==> src/rtl/pipe_cla_addsub.sv <==
// Pipelined carry-lookahead adder/subtractor: WIDTH bits split into NSTAGE slices
// of GROUP-bit lookahead groups, with a registered carry between slices.
module pipe_cla_addsub #(
  parameter int WIDTH  = 32,
  parameter int GROUP  = 4,
  parameter int NSTAGE = 4
) (
  input  logic             clk,
  input  logic             rst_n,
  input  logic             in_valid,
  output logic             in_ready,
  input  logic [WIDTH-1:0] a,
  input  logic [WIDTH-1:0] b,
  input  logic             cin,
  input  logic             op,
  output logic             out_valid,
  input  logic             out_ready,
  output logic [WIDTH-1:0] sum,
  output logic             cout,
  output logic             ovf,
  output logic             zero
);

  localparam int SW = WIDTH / NSTAGE;
  localparam int NG = SW / GROUP;

  // One slice: per-group generate/propagate, group carries by full lookahead
  // from the slice carry-in, then bit carries rippled inside each group.
  function automatic logic [SW:0] cla_slice(input logic [SW-1:0] x,
                                            input logic [SW-1:0] y,
                                            input logic ci);
    logic [SW-1:0] g, p, s;
    logic [NG-1:0] gg, gp;
    logic [NG:0]   gc;
    logic          c, t;
    g = x & y;
    p = x ^ y;
    s = '0;
    for (int j = 0; j < NG; j++) begin
      gg[j] = 1'b0;
      gp[j] = 1'b1;
      for (int i = 0; i < GROUP; i++) begin
        gg[j] = g[j*GROUP+i] | (p[j*GROUP+i] & gg[j]);
        gp[j] = gp[j] & p[j*GROUP+i];
      end
    end
    gc[0] = ci;
    for (int j = 0; j < NG; j++) begin
      c = 1'b0;
      for (int i = 0; i <= j; i++) begin
        t = gg[i];
        for (int m = i + 1; m <= j; m++) t = t & gp[m];
        c = c | t;
      end
      t = ci;
      for (int m = 0; m <= j; m++) t = t & gp[m];
      gc[j+1] = c | t;
    end
    for (int j = 0; j < NG; j++) begin
      c = gc[j];
      for (int i = 0; i < GROUP; i++) begin
        s[j*GROUP+i] = p[j*GROUP+i] ^ c;
        c = g[j*GROUP+i] | (p[j*GROUP+i] & c);
      end
    end
    return {gc[NG], s};
  endfunction

  logic [NSTAGE-1:0]            v, ld, pv;
  logic [NSTAGE-1:0][WIDTH-1:0] ra, reb, rs;
  logic [NSTAGE-1:0][WIDTH-1:0] pa, peb, ps, ns;
  logic [NSTAGE-1:0]            rc, rz, pc, pz, nc, nz;
  logic                         ovf_q, last_ovf, full;
  logic [SW:0]                  r;
  logic                         unused_stage_bits;

  // Handshake: a transfer happens on a rising edge where valid && ready.
  // Stage k loads when it is empty or everything downstream of it will move,
  // so in_ready depends only on out_ready and the stage valid bits.
  always_comb begin
    ld   = '0;
    full = 1'b1;
    for (int k = 0; k < NSTAGE; k++) begin
      full = 1'b1;
      for (int m = k; m < NSTAGE; m++) full = full & v[m];
      ld[k] = out_ready | ~full;
    end
  end

  assign in_ready = ld[0];

  always_comb begin
    pv  = '0; pa = '0; peb = '0; ps = '0; pc = '0; pz = '0;
    ns  = '0; nc = '0; nz = '0; r = '0;
    pv[0]  = in_valid;
    pa[0]  = a;
    peb[0] = op ? ~b : b;
    ps[0]  = '0;
    pc[0]  = op ? ~cin : cin;
    pz[0]  = 1'b1;
    for (int k = 1; k < NSTAGE; k++) begin
      pv[k]  = v[k-1];
      pa[k]  = ra[k-1];
      peb[k] = reb[k-1];
      ps[k]  = rs[k-1];
      pc[k]  = rc[k-1];
      pz[k]  = rz[k-1];
    end
    for (int k = 0; k < NSTAGE; k++) begin
      r = cla_slice(pa[k][k*SW +: SW], peb[k][k*SW +: SW], pc[k]);
      ns[k] = ps[k];
      ns[k][k*SW +: SW] = r[SW-1:0];
      nc[k] = r[SW];
      nz[k] = pz[k] & ~|r[SW-1:0];
    end
    last_ovf = (pa[NSTAGE-1][WIDTH-1] == peb[NSTAGE-1][WIDTH-1]) &&
               (ns[NSTAGE-1][WIDTH-1] != pa[NSTAGE-1][WIDTH-1]);
  end

  // Data registers only move with a valid op, so outputs hold across bubbles.
  always_ff @(posedge clk or negedge rst_n) begin
    if (!rst_n) begin
      v     <= '0;
      ra    <= '0;
      reb   <= '0;
      rs    <= '0;
      rc    <= '0;
      rz    <= '0;
      ovf_q <= 1'b0;
    end else begin
      for (int k = 0; k < NSTAGE; k++) begin
        if (ld[k]) begin
          v[k] <= pv[k];
          if (pv[k]) begin
            ra[k]  <= pa[k];
            reb[k] <= peb[k];
            rs[k]  <= ns[k];
            rc[k]  <= nc[k];
            rz[k]  <= nz[k];
          end
        end
      end
      if (ld[NSTAGE-1] && pv[NSTAGE-1]) ovf_q <= last_ovf;
    end
  end

  // Already-consumed operand bits are dead in later stages and trim away.
  assign unused_stage_bits = ^{ra, reb};

  assign out_valid = v[NSTAGE-1];
  assign sum       = rs[NSTAGE-1];
  assign cout      = rc[NSTAGE-1];
  assign zero      = rz[NSTAGE-1];
  assign ovf       = ovf_q;

endmodule

==> config.mk <==
export PLATFORM = ihp-sg13g2
export DESIGN_NAME = pipe_cla_addsub
export DESIGN_NICKNAME = d
export VERILOG_FILES = /design/src/rtl/pipe_cla_addsub.sv
export SDC_FILE = /design/constraint.sdc
export NUM_CORES = 1
export LEC_CHECK = 0
export BUFFER_PORTS_ARGS = -buffer_cell sg13g2_buf_2
export CORE_AREA = 20 20 200 203
export CTS_BUF_LIST = sg13g2_buf_4
export DETAILED_ROUTE_END_ITERATION = 8
export DIE_AREA = 0 0 220 223
export GPL_TIMING_DRIVEN = 0
export PLACE_DENSITY = 0.79
export SETUP_SLACK_MARGIN = 0.4
export SLEW_MARGIN = 20
export SYNTH_ARGS = -nofsm -noshare
export SYNTH_HDL_FRONTEND = slang
export SYNTH_SLANG_ARGS = --single-unit
==> constraint.sdc <==
create_clock -name clk -period 1.5 [get_ports clk]
set_input_delay 0.225 -clock clk [delete_from_list [all_inputs] [get_ports clk]]
set_output_delay 0.225 -clock clk [all_outputs]
set_load 0.05 [all_outputs]
Word level (Yosys, flattened, before mapping)
Index checks and enable logic that the tools add are counted.
{"block": "classes", "n_eq_ne": 2, "muxes": 2, "bitwise_logic": 203, "n_reduce_logical": 14}
{"operator": "$and 1x1->1", "n": 93}
{"operator": "$or 1x1->1", "n": 64}
{"operator": "$and 8x8->8", "n": 4}
{"operator": "$mux 32", "n": 1}
{"operator": "$not 32->32", "n": 1}
{"operator": "$reduce_or 8->1", "n": 4}
{"operator": "$xor 1x1->1", "n": 32}
{"operator": "$xor 8x8->8", "n": 4}
{"operator": "$reduce_and 2->1", "n": 4}
{"operator": "$not 1->1", "n": 5}
{"operator": "$logic_not 1->1", "n": 4}
{"operator": "$logic_and 1x1->1", "n": 2}
{"operator": "$eq 1x1->1", "n": 1}
{"operator": "$mux 1", "n": 1}
{"operator": "$ne 1x1->1", "n": 1}
{"block": "word_totals", "reg_bits": 285, "out_inout_bits": 37}

Logic depth before layout (Yosys ltp)
Gate-level depths: netlist (run 1).
{"block": "logic_depth", "word_depth": 19, "mapped_depth": 11, "depth_no_buf": 9}

Worst setup path before layout (run 1)
Ideal clock, no wire load.
{"block": "synth_timing", "path_type": "register -> register", "from": "register v[3]", "to": "register rc[0]", "setup_ps": 117, "arrival_time_ps": 1570, "required_ps": 1383, "slack_ps": -187, "path_stages_with_launch": 10, "period_less_slack_ps": 1687, "path_cell_list": "dfrbpq_1 > nand3b_1 > buf_1 > nor2_1 > nand2_1 > nand2_1 > buf_1 > buf_2 > buf_1 > a21o_1"}
{"block": "synth_between", "elab_chain_cells": 4}
{"element": "start, declared", "line": "69", "source": "logic [NSTAGE-1:0] v, ld, pv;"}
{"element": "start signal, assigned by index", "line": "133", "source": "v[k] <= pv[k];"}
{"element": "$and 1x1->1", "line": "85", "source": "for (int m = k; m < NSTAGE; m++) full = full & v[m];"}
{"element": "$not 1->1", "line": "86", "source": "ld[k] = out_ready | ~full;"}
{"element": "$or 1x1->1", "line": "86"}
{"element": "via in_ready", "line": "11", "source": "output logic in_ready,"}
{"element": "$reduce_and 2->1 (no line)"}
{"element": "end signal, assigned by index", "line": "138", "source": "rc[k] <= nc[k];"}
{"element": "end, declared", "line": "72", "source": "logic [NSTAGE-1:0] rc, rz, pc, pz, nc, nz;"}
The timed path passes the listed nets, and every way through them passes these cells.
A chain may end at the register's enable or synchronous reset.

Worst setup path after layout (run 1)
{"block": "layout_timing", "from": "register ra, in the netlist pa[81]", "to": "register rz[2]"}
{"block": "layout_between", "elab_chain_cells": 18, "elab_cells_between_ends": 33}
{"element": "start, declared", "line": "70", "source": "logic [NSTAGE-1:0][WIDTH-1:0] ra, reb, rs;"}
{"element": "start signal, assigned by index", "line": "135", "source": "ra[k] <= pa[k];"}
{"element": "$xor 8x8->8", "line": "37", "source": "p = x ^ y;"}
{"element": "$and 1x1->1", "line": "43", "source": "gg[j] = g[j*GROUP+i] | (p[j*GROUP+i] & gg[j]);"}
{"element": "$or 1x1->1", "line": "43"}
{"element": "$and 1x1->1", "line": "43"}
{"element": "$or 1x1->1", "line": "43"}
{"element": "$and 1x1->1", "line": "43"}
{"element": "$or 1x1->1", "line": "43"}
{"element": "$or 1x1->1", "line": "57", "source": "gc[j+1] = c | t;"}
{"element": "(+2 left out)"}
{"element": "$and 1x1->1", "line": "63", "source": "c = g[j*GROUP+i] | (p[j*GROUP+i] & c);"}
{"element": "$or 1x1->1", "line": "63"}
{"element": "$and 1x1->1", "line": "63"}
{"element": "$or 1x1->1", "line": "63"}
{"element": "$xor 1x1->1", "line": "62", "source": "s[j*GROUP+i] = p[j*GROUP+i] ^ c;"}
{"element": "$reduce_or 8->1 (*)", "line": "114", "source": "nz[k] = pz[k] & ~|r[SW-1:0];"}
{"element": "$logic_not 1->1 (*)", "line": "114"}
{"element": "$and 1x1->1 (*)", "line": "114"}
{"element": "end signal, assigned by index", "line": "139", "source": "rz[k] <= nz[k];"}
{"element": "end, declared", "line": "72"}
Every way passes the cells marked *; elsewhere a longest branch is shown, timed or not.

==> impl_metrics.py, run 1 <==
metrics = {
    "die": {
        "io_pins": 107,
        "initial_core_util_pct": 53.9,
        "nWellTaps": 0,
        "rows": 47,
        "die_x_um": 220,
        "dieArea_um2": 49100,
        "die_y_um": 223,
        "core_area_um2": 31900,
    },
    "timing": {
        "skew_ns": 0.0157,
        "worst-slew-pin-transition_ns": 0.310,
        "final-hold-violation-count": 0,
        "slew_headroom_pct": 87.6,
        "min_period_ns": 1.64,
        "setup_violations": 12,
        "drv_fanout": 1,
        "rsz0062_at_grt": "true",
        "slew_viol_final": 0,
        "layout_setup_ws_ns": -0.142,
        "max_clock_freq_mhz": 609,
        "period_share_pct": 109,
    },
    "pwr": {
        "power_frac_seq_pct": 52.2,
        "clock_power_share_pct": 13.3,
        "total_power_w": 0.0186,
        "p_comb_share_pct": 34.5,
        "p_switching_w": 0.00518,
        "power_per_cell_area_nw_per_um2": 786,
        "p_leak_nw": 775,
        "irDropWorstVdd_mv": 14.2,
        "p_int_w": 0.0135,
        "swShare_pct": 27.8,
    },
    "critical_path": {
        "start_kind": "flip-flop",
        "crit_type": "reg -> reg",
        "worstPathRequired_ns": 1.77,
        "worst_ep_arrival_time_ns": 1.91,
        "endpoint_kind": "flip-flop",
        "crit_fanout": 8,
        "r2r_slack_ns": -0.14,
        "reg2reg_depth": 12,
    },
    "synthesis": {
        "synth_largest_area_cell": "dfrbpq_1",
        "synthDominantCellAreaShare_pct": 53.8,
        "synth_top_flop_cell": "dfrbpq_1",
        "synth.yosys.warnings": 1,
        "synth_cells": 894,
        "ys_types": 34,
        "synth-seq-cells": 189,
        "syn_nets": 964,
        "synth.most_common_cell": "dfrbpq_1",
        "synth_common_cells": "189 x dfrbpq_1, 128 x mux2_1, 104 x nand2_1",
        "synth_seq_area_share_pct": 53.8,
        "ys_top_cells_by_area": "dfrbpq_1 54%, mux2_1 14%, o21ai_1 5.3%",
        "syn_area_per_cell_um2": 19.2,
        "synthesis.area_um2": 17200,
    },
    "grt": {
        "grt_max_degree": 17,
        "grt_pass1_vias": 7596,
        "grt-ovfl-total": 0,
        "grt_pass1_wl_um": 54100,
        "grt_antenna_before_repair": 0,
        "grt_usage_pct": 9.71,
    },
    "outcome": {
        "status": "finished, violations left",
        "violations": "max-fanout violations, negative setup slack",
    },
    "route": {
        "vias_per_cell": 6.47,
        "drc": 0,
        "wl_metal2_um": 23100,
        "wl_um": 40300,
        "drt-pass1-iter-count": 4,
        "drt_iter0_drc": 602,
        "ant_nets": 0,
        "metal3_length_um": 15000,
        "vias": 8216,
        "routed-wl-metal4_um": 2200,
        "wl_per_cell_um": 31.8,
    },
    "finish": {
        "drive_gt1_share_pct": 28.5,
        "syn2layout_area_growth_pct": 38.0,
        "final_area_um2": 23700,
        "nets": 1333,
        "n_antenna_cell": 0,
        "fillers": 1153,
    },
    "place": {
        "placement.io_buffers": 96,
        "dp_hpwl_um": 24900,
        "dpl-instance-area_um2": 19100,
        "gpl.final_weighted_congestion": 0.524,
    },
    "clock_network": {
        "insertion_delay_ns": 0.40,
        "clockBufferDepth": 3,
        "cts_max_level": 5,
        "cts_buffers": 49,
        "cts_root_buf": "buf_4",
        "clkSinkCount": 189,
        "clkTransAtPathRegs_ns": 0.05,
        "cts_tree": "done",
    },
    "hold_path": {
        "min_path_type": "in -> reg",
        "hold_path_depth": 2,
    },
    "job": {
        "drv_cap": 0,
    },
}
[worst paths after layout]
path                            startpoint  endpoint
worst min-delay path                 a[21]    pa[53]
max in group asynchronous            rst_n  peb[124]
min in group asynchronous            rst_n    sum[7]
worst max register to register      pa[81]     rz[2]
worst max-delay path                pa[81]     rz[2]
worst min register to register     sum[30]   sum[30]
[registers in the layout, summed over array words and instances, names as in the netlist]
signal / flops
rc: 4
peb: 48
pa: 48
v: 4
ns: 48
ovf: 1
rz: 4
sum: 32
[kinds of logic after synthesis]
family,Yosys count,synth area share [%]
AO/OA/AOI/OAI,167,9.48
flip-flops,189,53.8
XOR/XNOR,84,7.09
buffers and inverters,84,4.18
multiplexers,128,13.5
AND/OR/NAND/NOR,242,11.9
[area by class of cell]
| cell class | instances | area, um2 | area share, % |
|---|---|---|---|
| Buffer | 67 | 1460 | 6.14 |
| Clock buffer | 49 | 711 | 3.00 |
| Clock inverter | 9 | 49.0 | 0.206 |
| Inverter | 17 | 118 | 0.497 |
| Multi-Input combinational cell | 621 | 7470 | 31.5 |
| Sequential cell | 189 | 9290 | 39.2 |
| Timing Repair Buffer | 318 | 4630 | 19.5 |
[layer usage]
layer	part of all wire [%]	GRT usage (%)
Metal5	0.17	0
Metal4	5.4	0.119
Metal3	37	13.4
Metal2	57	27.0
[what timing repair did]
action	4_1_cts	5_1_grt
resized for setup	198	73
pin swaps	43	40
hold buffers	11	18
setup buffers	80	44
endpoints found under the hold margin	11	18
setup endpoints to repair	178	162
[critical path: stages (launching register included)]
cell and delay, ns:
dfrbpq_2 0.19, buf_8 0.08, buf_16 0.07, o21ai_1 0.16, a21oi_2 0.09, nor4_2 0.10, o21ai_1 0.10, a22oi_1 0.16
a21o_2 0.18, buf_1 0.08, xnor2_1 0.10, nand3_1 0.11, o21ai_1 0.09
[stage by stage]
step            TNS, ns  util [%]  instances  hold WS, ns  setup slack [ns]
2_1_floorplan  -0.00934         -        894        0.262          -0.00934
3_3_place_gp    -217.97      58.3        990        0.270             -1.19
3_5_place_dp     -32.12      59.8       1059        0.275            -0.558
4_1_cts         -0.0868      70.0       1208      0.00158           -0.0521
5_1_grt           -3.73      74.4       1270     -0.00409            -0.245
6_report         -0.804      74.4       1270       0.0332            -0.142
[layout by cell type (no fill, tap or decap), drive strengths merged, types with 9 or more instances in the layout]
cell type    synthesis  layout
xor2                26      26
a221oi               9       9
mux2               128     128
nor3                11      11
inv                 17      26
and2                14      14
xnor2               58      58
nor4                 9       9
buf                 67     405
a22oi                9       9
or2                 14      14
nand2              104     104
nand2b              13      13
nand3                9       9
dlygate4sd3          0      29
a21o                 9       9
a21oi               39      39
nor2                39      39
dfrbpq             189     189
o21ai              101     101
[power groups by stage]
stage	combinational [W]	clock [W]	sequential, W
6_report	0.00644	0.00247	0.00973
5_1_grt	0.00683	0.00269	0.00984
4_1_cts	0.00569	0.00242	0.00964
3_5_place_dp	0.00471	0	0.00974
3_3_place_gp	0.00451	0	0.00973
2_1_floorplan	0.00294	0	0.0102
No activity file was read; power rests on OpenSTA's default activity.
==> run 2, diff against run 1 <==
Settings changed: CORE_AREA 20 20 200 203 to 20 20 200 185, DIE_AREA 0 0 220 223 to 0 0 220 205, PLACE_DENSITY 0.79 to 0.83.
Clock period 1.5 ns to 1.6 ns, I/O delays scaled along.
==> run 2 against run 1 <==
Net effect: the run still ends with max-fanout violations, negative setup slack unresolved; worst setup slack better by 0.084 ns; clock-buffer cell count stayed put; sequential power decreased by 5.9%; combinational power shrank 9.6%; clock skew rose by 0.0072 ns; utilization rose by 6.0 points; maximum frequency is 0.98% lower; sequential share of layout area up 1.4 points; power down 7.0%; via count up 1.1%; cell count decreased by 1.7%; critical path type unchanged; highest routed layer unchanged.
==> impl_metrics.py, run 2 (synthesis gave the netlist of run 1 again) <==
metrics = {
    "route": {
        "wl_um": 41600,
        "drt-pass1-iter-count": 5,
        "wl_per_cell_um": 33.4,
        "vias_per_cell": 6.66,
        "vias": 8310,
        "ant_nets": 0,
        "drt_iter0_drc": 547,
        "drc": 0,
    },
    "clock_network": {
        "insertion_delay_ns": 0.41,
        "clkSinkCount": 189,
        "cts_buffers": 49,
        "cts_tree": "done",
        "cts_max_level": 5,
        "cts_root_buf": "buf_4",
        "clockBufferDepth": 3,
        "clkTransAtPathRegs_ns": 0.05,
    },
    "pwr": {
        "p_leak_nw": 587,
        "power_per_cell_area_nw_per_um2": 757,
        "irDropWorstVdd_mv": 10.4,
        "total_power_w": 0.0173,
    },
    "timing": {
        "rsz0062_at_grt": "true",
        "max_clock_freq_mhz": 603,
        "setup_violations": 4,
        "period_share_pct": 104,
        "final-hold-violation-count": 0,
        "slew_headroom_pct": 86.1,
        "layout_setup_ws_ns": -0.0581,
        "worst-slew-pin-transition_ns": 0.348,
        "skew_ns": 0.0229,
        "drv_fanout": 1,
        "min_period_ns": 1.66,
        "slew_viol_final": 0,
    },
    "grt": {
        "grt_usage_pct": 9.96,
        "grt_antenna_before_repair": 0,
        "grt_pass1_wl_um": 51700,
        "grt_max_degree": 17,
        "grt-ovfl-total": 0,
        "grt_pass1_vias": 7321,
    },
    "die": {
        "dieArea_um2": 45100,
        "initial_core_util_pct": 60.4,
        "nWellTaps": 0,
        "rows": 42,
        "die_y_um": 205,
        "die_x_um": 220,
        "core_area_um2": 28500,
        "io_pins": 107,
    },
    "place": {
        "pre_cts_slack_ns": -0.376,
        "dp_hpwl_um": 24900,
        "placement.io_buffers": 96,
        "gpl.final_weighted_congestion": 0.535,
    },
    "outcome": {
        "violations": "max-fanout violations, negative setup slack",
        "status": "finished, violations left",
    },
    "finish": {
        "utilization_pct": 80.4,
        "syn2layout_area_growth_pct": 33.3,
        "final_common_cell": "dfrbpq_1",
        "drive_gt1_share_pct": 27.9,
        "n_antenna_cell": 0,
        "final_cell_mix": "171 x dfrbpq_1, 134 x buf_1, 130 x buf_2, 128 x mux2_1, 101 x o21ai_1",
        "nets": 1312,
    },
    "critical_path": {
        "crit_type": "reg -> reg",
        "endpoint_kind": "flip-flop",
        "start_kind": "flip-flop",
        "worstPathRequired_ns": 1.87,
        "crit_fanout": 4,
        "worst_ep_arrival_time_ns": 1.93,
    },
    "hold_path": {
        "min_path_type": "in -> reg",
    },
    "job": {
        "drv_cap": 0,
    },
}
==> run 2: metal layers <==
layer | vias to the layer above | GRT usage, % | wire (um)
Metal1 | 3930 | - | -
Metal2 | 3959 | 26.4 | 22800
Metal3 | 415 | 14.3 | 15500
Metal4 | 6 | 0.559 | 3330
Metal5 | - | 0 | 23
==> run 2: final timing paths <==
kind	start	to	slack (ns)	depth (start not counted)
max in group asynchronous	rst_n	sum[5]	0.39	6
hold reg to reg	sum[30]	sum[30]	0.28	2
min in group asynchronous	rst_n	sum[25]	0.41	3
setup / recovery	rc[1]	rz[2]	-0.06	10
setup reg to reg	rc[1]	rz[2]	-0.06	10
hold / removal	a[13]	pa[45]	0.04	2
==> run 2: where the power goes <==
part / switching, W / internal (W)
combinational: 0.00296 / 0.00286
clock: 0.00123 / 0.00114
sequential: 0.000711 / 0.00845
total: 0.00490 / 0.0124
==> run 2: worst max-delay path, stage by stage (launching register included) <==
cell and delay [ns]:
dfrbpq_2 0.21, o21ai_1 0.20, a21oi_2 0.15, a221oi_1 0.19, nor4_2 0.09, a22oi_1 0.13
a21o_2 0.16, buf_2 0.08, xnor2_1 0.10, nand3_1 0.11, o21ai_1 0.10
==> run 2: cell type report <==
type,count,area [um2]
clock inverter,8,43.5
multi-input combinational,621,7490
timing repair buffer,297,3910
inverter,17,96.2
fill,955,5580
sequential,189,9290
buffer,67,1390
clock buffer,49,711
==> run 2: per-stage QoR <==
stage	cell area, um2	TNS (ns)	hold WS (ns)	cells
floorplan	17600	0	0.262	894
global placement	18400	-197.10	0.270	990
detailed placement	19000	-18.14	0.275	1061
CTS	21000	0	0.0143	1177
global route	22900	-0.831	-0.00641	1248
finish	22900	-0.114	0.0397	1248
==> run 2: what timing repair did <==
| action | in CTS | in global routing |
|---|---|---|
| gates resized for setup | 131 | 120 |
| setup buffers | 58 | 58 |
| hold buffers | 1 | 13 |
| pin swaps | 45 | 66 |
| hold endpoints to repair | 1 | 13 |
| endpoints found under the setup margin | 159 | 143 |
==> run 3, diff against run 2 <==
Settings changed: CORE_AREA 20 20 200 185 to 20 20 255 235, DIE_AREA 0 0 220 205 to 0 0 275 255, PLACE_DENSITY 0.83 to default, SKIP_LAST_GASP from default to 1.
==> run 3 against run 2 <==
Net effect: the run ends with max-fanout violations unresolved; clock-buffer cell count is the same; worst setup slack gained 0.084 ns; sequential cell count stayed put.
==> impl_metrics.py, run 3 (synthesis gave the netlist of run 1 again) <==
metrics = {
    "outcome": {
        "status": "finished, violations left",
        "violations": "max-fanout violations",
    },
    "critical_path": {
        "endpoint_kind": "flip-flop",
        "start_kind": "flip-flop",
        "path_cells": "nand2_2 > and3_1 > o21ai_1 > a21oi_1 > o21ai_1 > buf_2 > nand2_2 > a221oi_1 > buf_2 > mux2_1 > o21ai_1",
        "cp_top_family": "compound AO/OA/AOI/OAI gates",
        "crit_slowest_cell": "dfrbpq_2",
        "critPathLaunch": "peb[121]",
        "r2r-start": "peb[121]",
        "worstPathRequired_ns": 1.87,
        "worst_ep_arrival_time_ns": 1.85,
        "cp_common_cell": "o21ai_1",
        "critPathBufInv": 2,
        "crit_fanout": 5,
        "crit_type": "reg -> reg",
        "critPathMaxStageDelay_ns": 0.22,
    },
    "pwr": {
        "irDropWorstVdd_mv": 7.96,
        "power_per_cell_area_nw_per_um2": 745,
        "p_leak_nw": 1890,
    },
    "clock_network": {
        "cts_root_buf": "buf_4",
        "cts_buffers": 49,
        "cts_tree": "done",
        "cts_max_level": 5,
        "clockBufferDepth": 3,
        "insertion_delay_ns": 0.40,
        "clkSinkCount": 189,
        "clkTransAtPathRegs_ns": 0.05,
    },
    "timing": {
        "skew_ns": 0.0156,
        "worst-slew-pin-transition_ns": 0.290,
        "rsz0062_at_grt": "true",
        "final-hold-violation-count": 0,
        "drv_fanout": 1,
        "setup_violations": 0,
        "period_share_pct": 98.4,
        "whs_ns": 0.0432,
        "max_clock_freq_mhz": 635,
        "setup_tns_ns": 0,
        "min_period_ns": 1.57,
        "slew_viol_final": 0,
        "slew_headroom_pct": 88.4,
    },
    "finish": {
        "fillers": 2879,
        "final_common_cell": "dfrbpq_1",
        "nets": 1304,
        "n_antenna_cell": 0,
        "syn2layout_area_growth_pct": 29.8,
        "drive_gt1_share_pct": 26.9,
        "final_cell_mix": "171 x dfrbpq_1, 134 x buf_2, 130 x buf_1, 128 x mux2_1, 101 x o21ai_1",
    },
    "route": {
        "vias": 7300,
        "drt_iter0_drc": 353,
        "ant_nets": 0,
        "vias_per_cell": 5.88,
        "wl_um": 35600,
        "drc": 0,
        "wl_per_cell_um": 28.7,
        "drt-pass1-iter-count": 5,
    },
    "grt": {
        "grt_pass1_wl_um": 52400,
        "grt_max_degree": 17,
        "grt_pass1_vias": 7449,
        "grt-ovfl-total": 0,
        "grt_antenna_before_repair": 0,
        "grt_usage_pct": 6.51,
    },
    "die": {
        "initial_core_util_pct": 34.6,
        "dieArea_um2": 70100,
        "io_pins": 107,
        "die_y_um": 255,
        "nWellTaps": 0,
        "die_x_um": 275,
        "core_area_um2": 49700,
        "rows": 56,
    },
    "place": {
        "gpl.final_weighted_congestion": 0.513,
        "placement.io_buffers": 96,
        "dp_hpwl_um": 27300,
    },
    "hold_path": {
        "min_path_type": "in -> reg",
        "worstHoldStart": "a[18]",
    },
    "job": {
        "drv_cap": 0,
    },
}
==> run 3: cell types whose count changed in the layout (fill, tap and decap cells not counted), sizes merged <==
cell	before	now
buf	399	387
dlygate4sd3	14	18
inv	25	27
==> run 3: area by class of cell <==
class | count | area (um2) | share of cell area, %
sequential | 189 | 9290 | 41.6
clock inverter | 10 | 54.4 | 0.244
multi-input combinational | 621 | 7460 | 33.4
clock buffer | 49 | 711 | 3.19
buffer | 67 | 1220 | 5.45
inverter | 17 | 102 | 0.455
timing repair buffer | 289 | 3490 | 15.6
==> run 3: stage by stage <==
stage / cells / worst slack (ns) / power, W / instance area [um2] / utilization [%]
2_1_floorplan: 894 / 0.0755 / 0.0123 / 17600 / -
3_3_place_gp: 990 / -1.20 / 0.0135 / 18400 / 37.1
3_5_place_dp: 1061 / -0.421 / 0.0136 / 19000 / 38.2
4_1_cts: 1191 / 0.0756 / 0.0163 / 20900 / 42.1
5_1_grt: 1242 / -0.0930 / 0.0175 / 22300 / 44.9
6_report: 1242 / 0.0255 / 0.0166 / 22300 / 44.9
==> run 3: worst paths after layout <==
path	to	slack, ns	depth (start not counted)
setup / recovery	ovf	0.03	11
hold / removal	pa[50]	0.04	2
setup reg to reg	ovf	0.03	11
hold reg to reg	peb[53]	0.28	2
max in group asynchronous	ns[112]	0.51	6
min in group asynchronous	peb[82]	0.36	3
==> run 3: routing by layer <==
layer,track usage (%),up-vias,wire length (um)
Metal4,0,2,659
Metal3,11.0,144,16200
Metal1,-,3927,-
Metal2,15.5,3227,18700
Metal5,0,-,15
==> run 3: report_power, final <==
| part | total [W] | internal, W | switching (W) |
|---|---|---|---|
| Combinational | 0.00534 | 0.00263 | 0.00271 |
| Clock | 0.00227 | 0.00114 | 0.00112 |
| Sequential | 0.00903 | 0.00845 | 0.000585 |
==> run 3: what timing repair did <==
| item | CTS | global route |
|---|---|---|
| hold buffers | 1 | 17 |
| setup buffers | 70 | 34 |
| endpoints found under the hold margin | 1 | 17 |
| cloned | 0 | 0 |
| setup endpoints to repair | 152 | 145 |
| gates resized for setup | 120 | 88 |
| pin swaps | 43 | 52 |
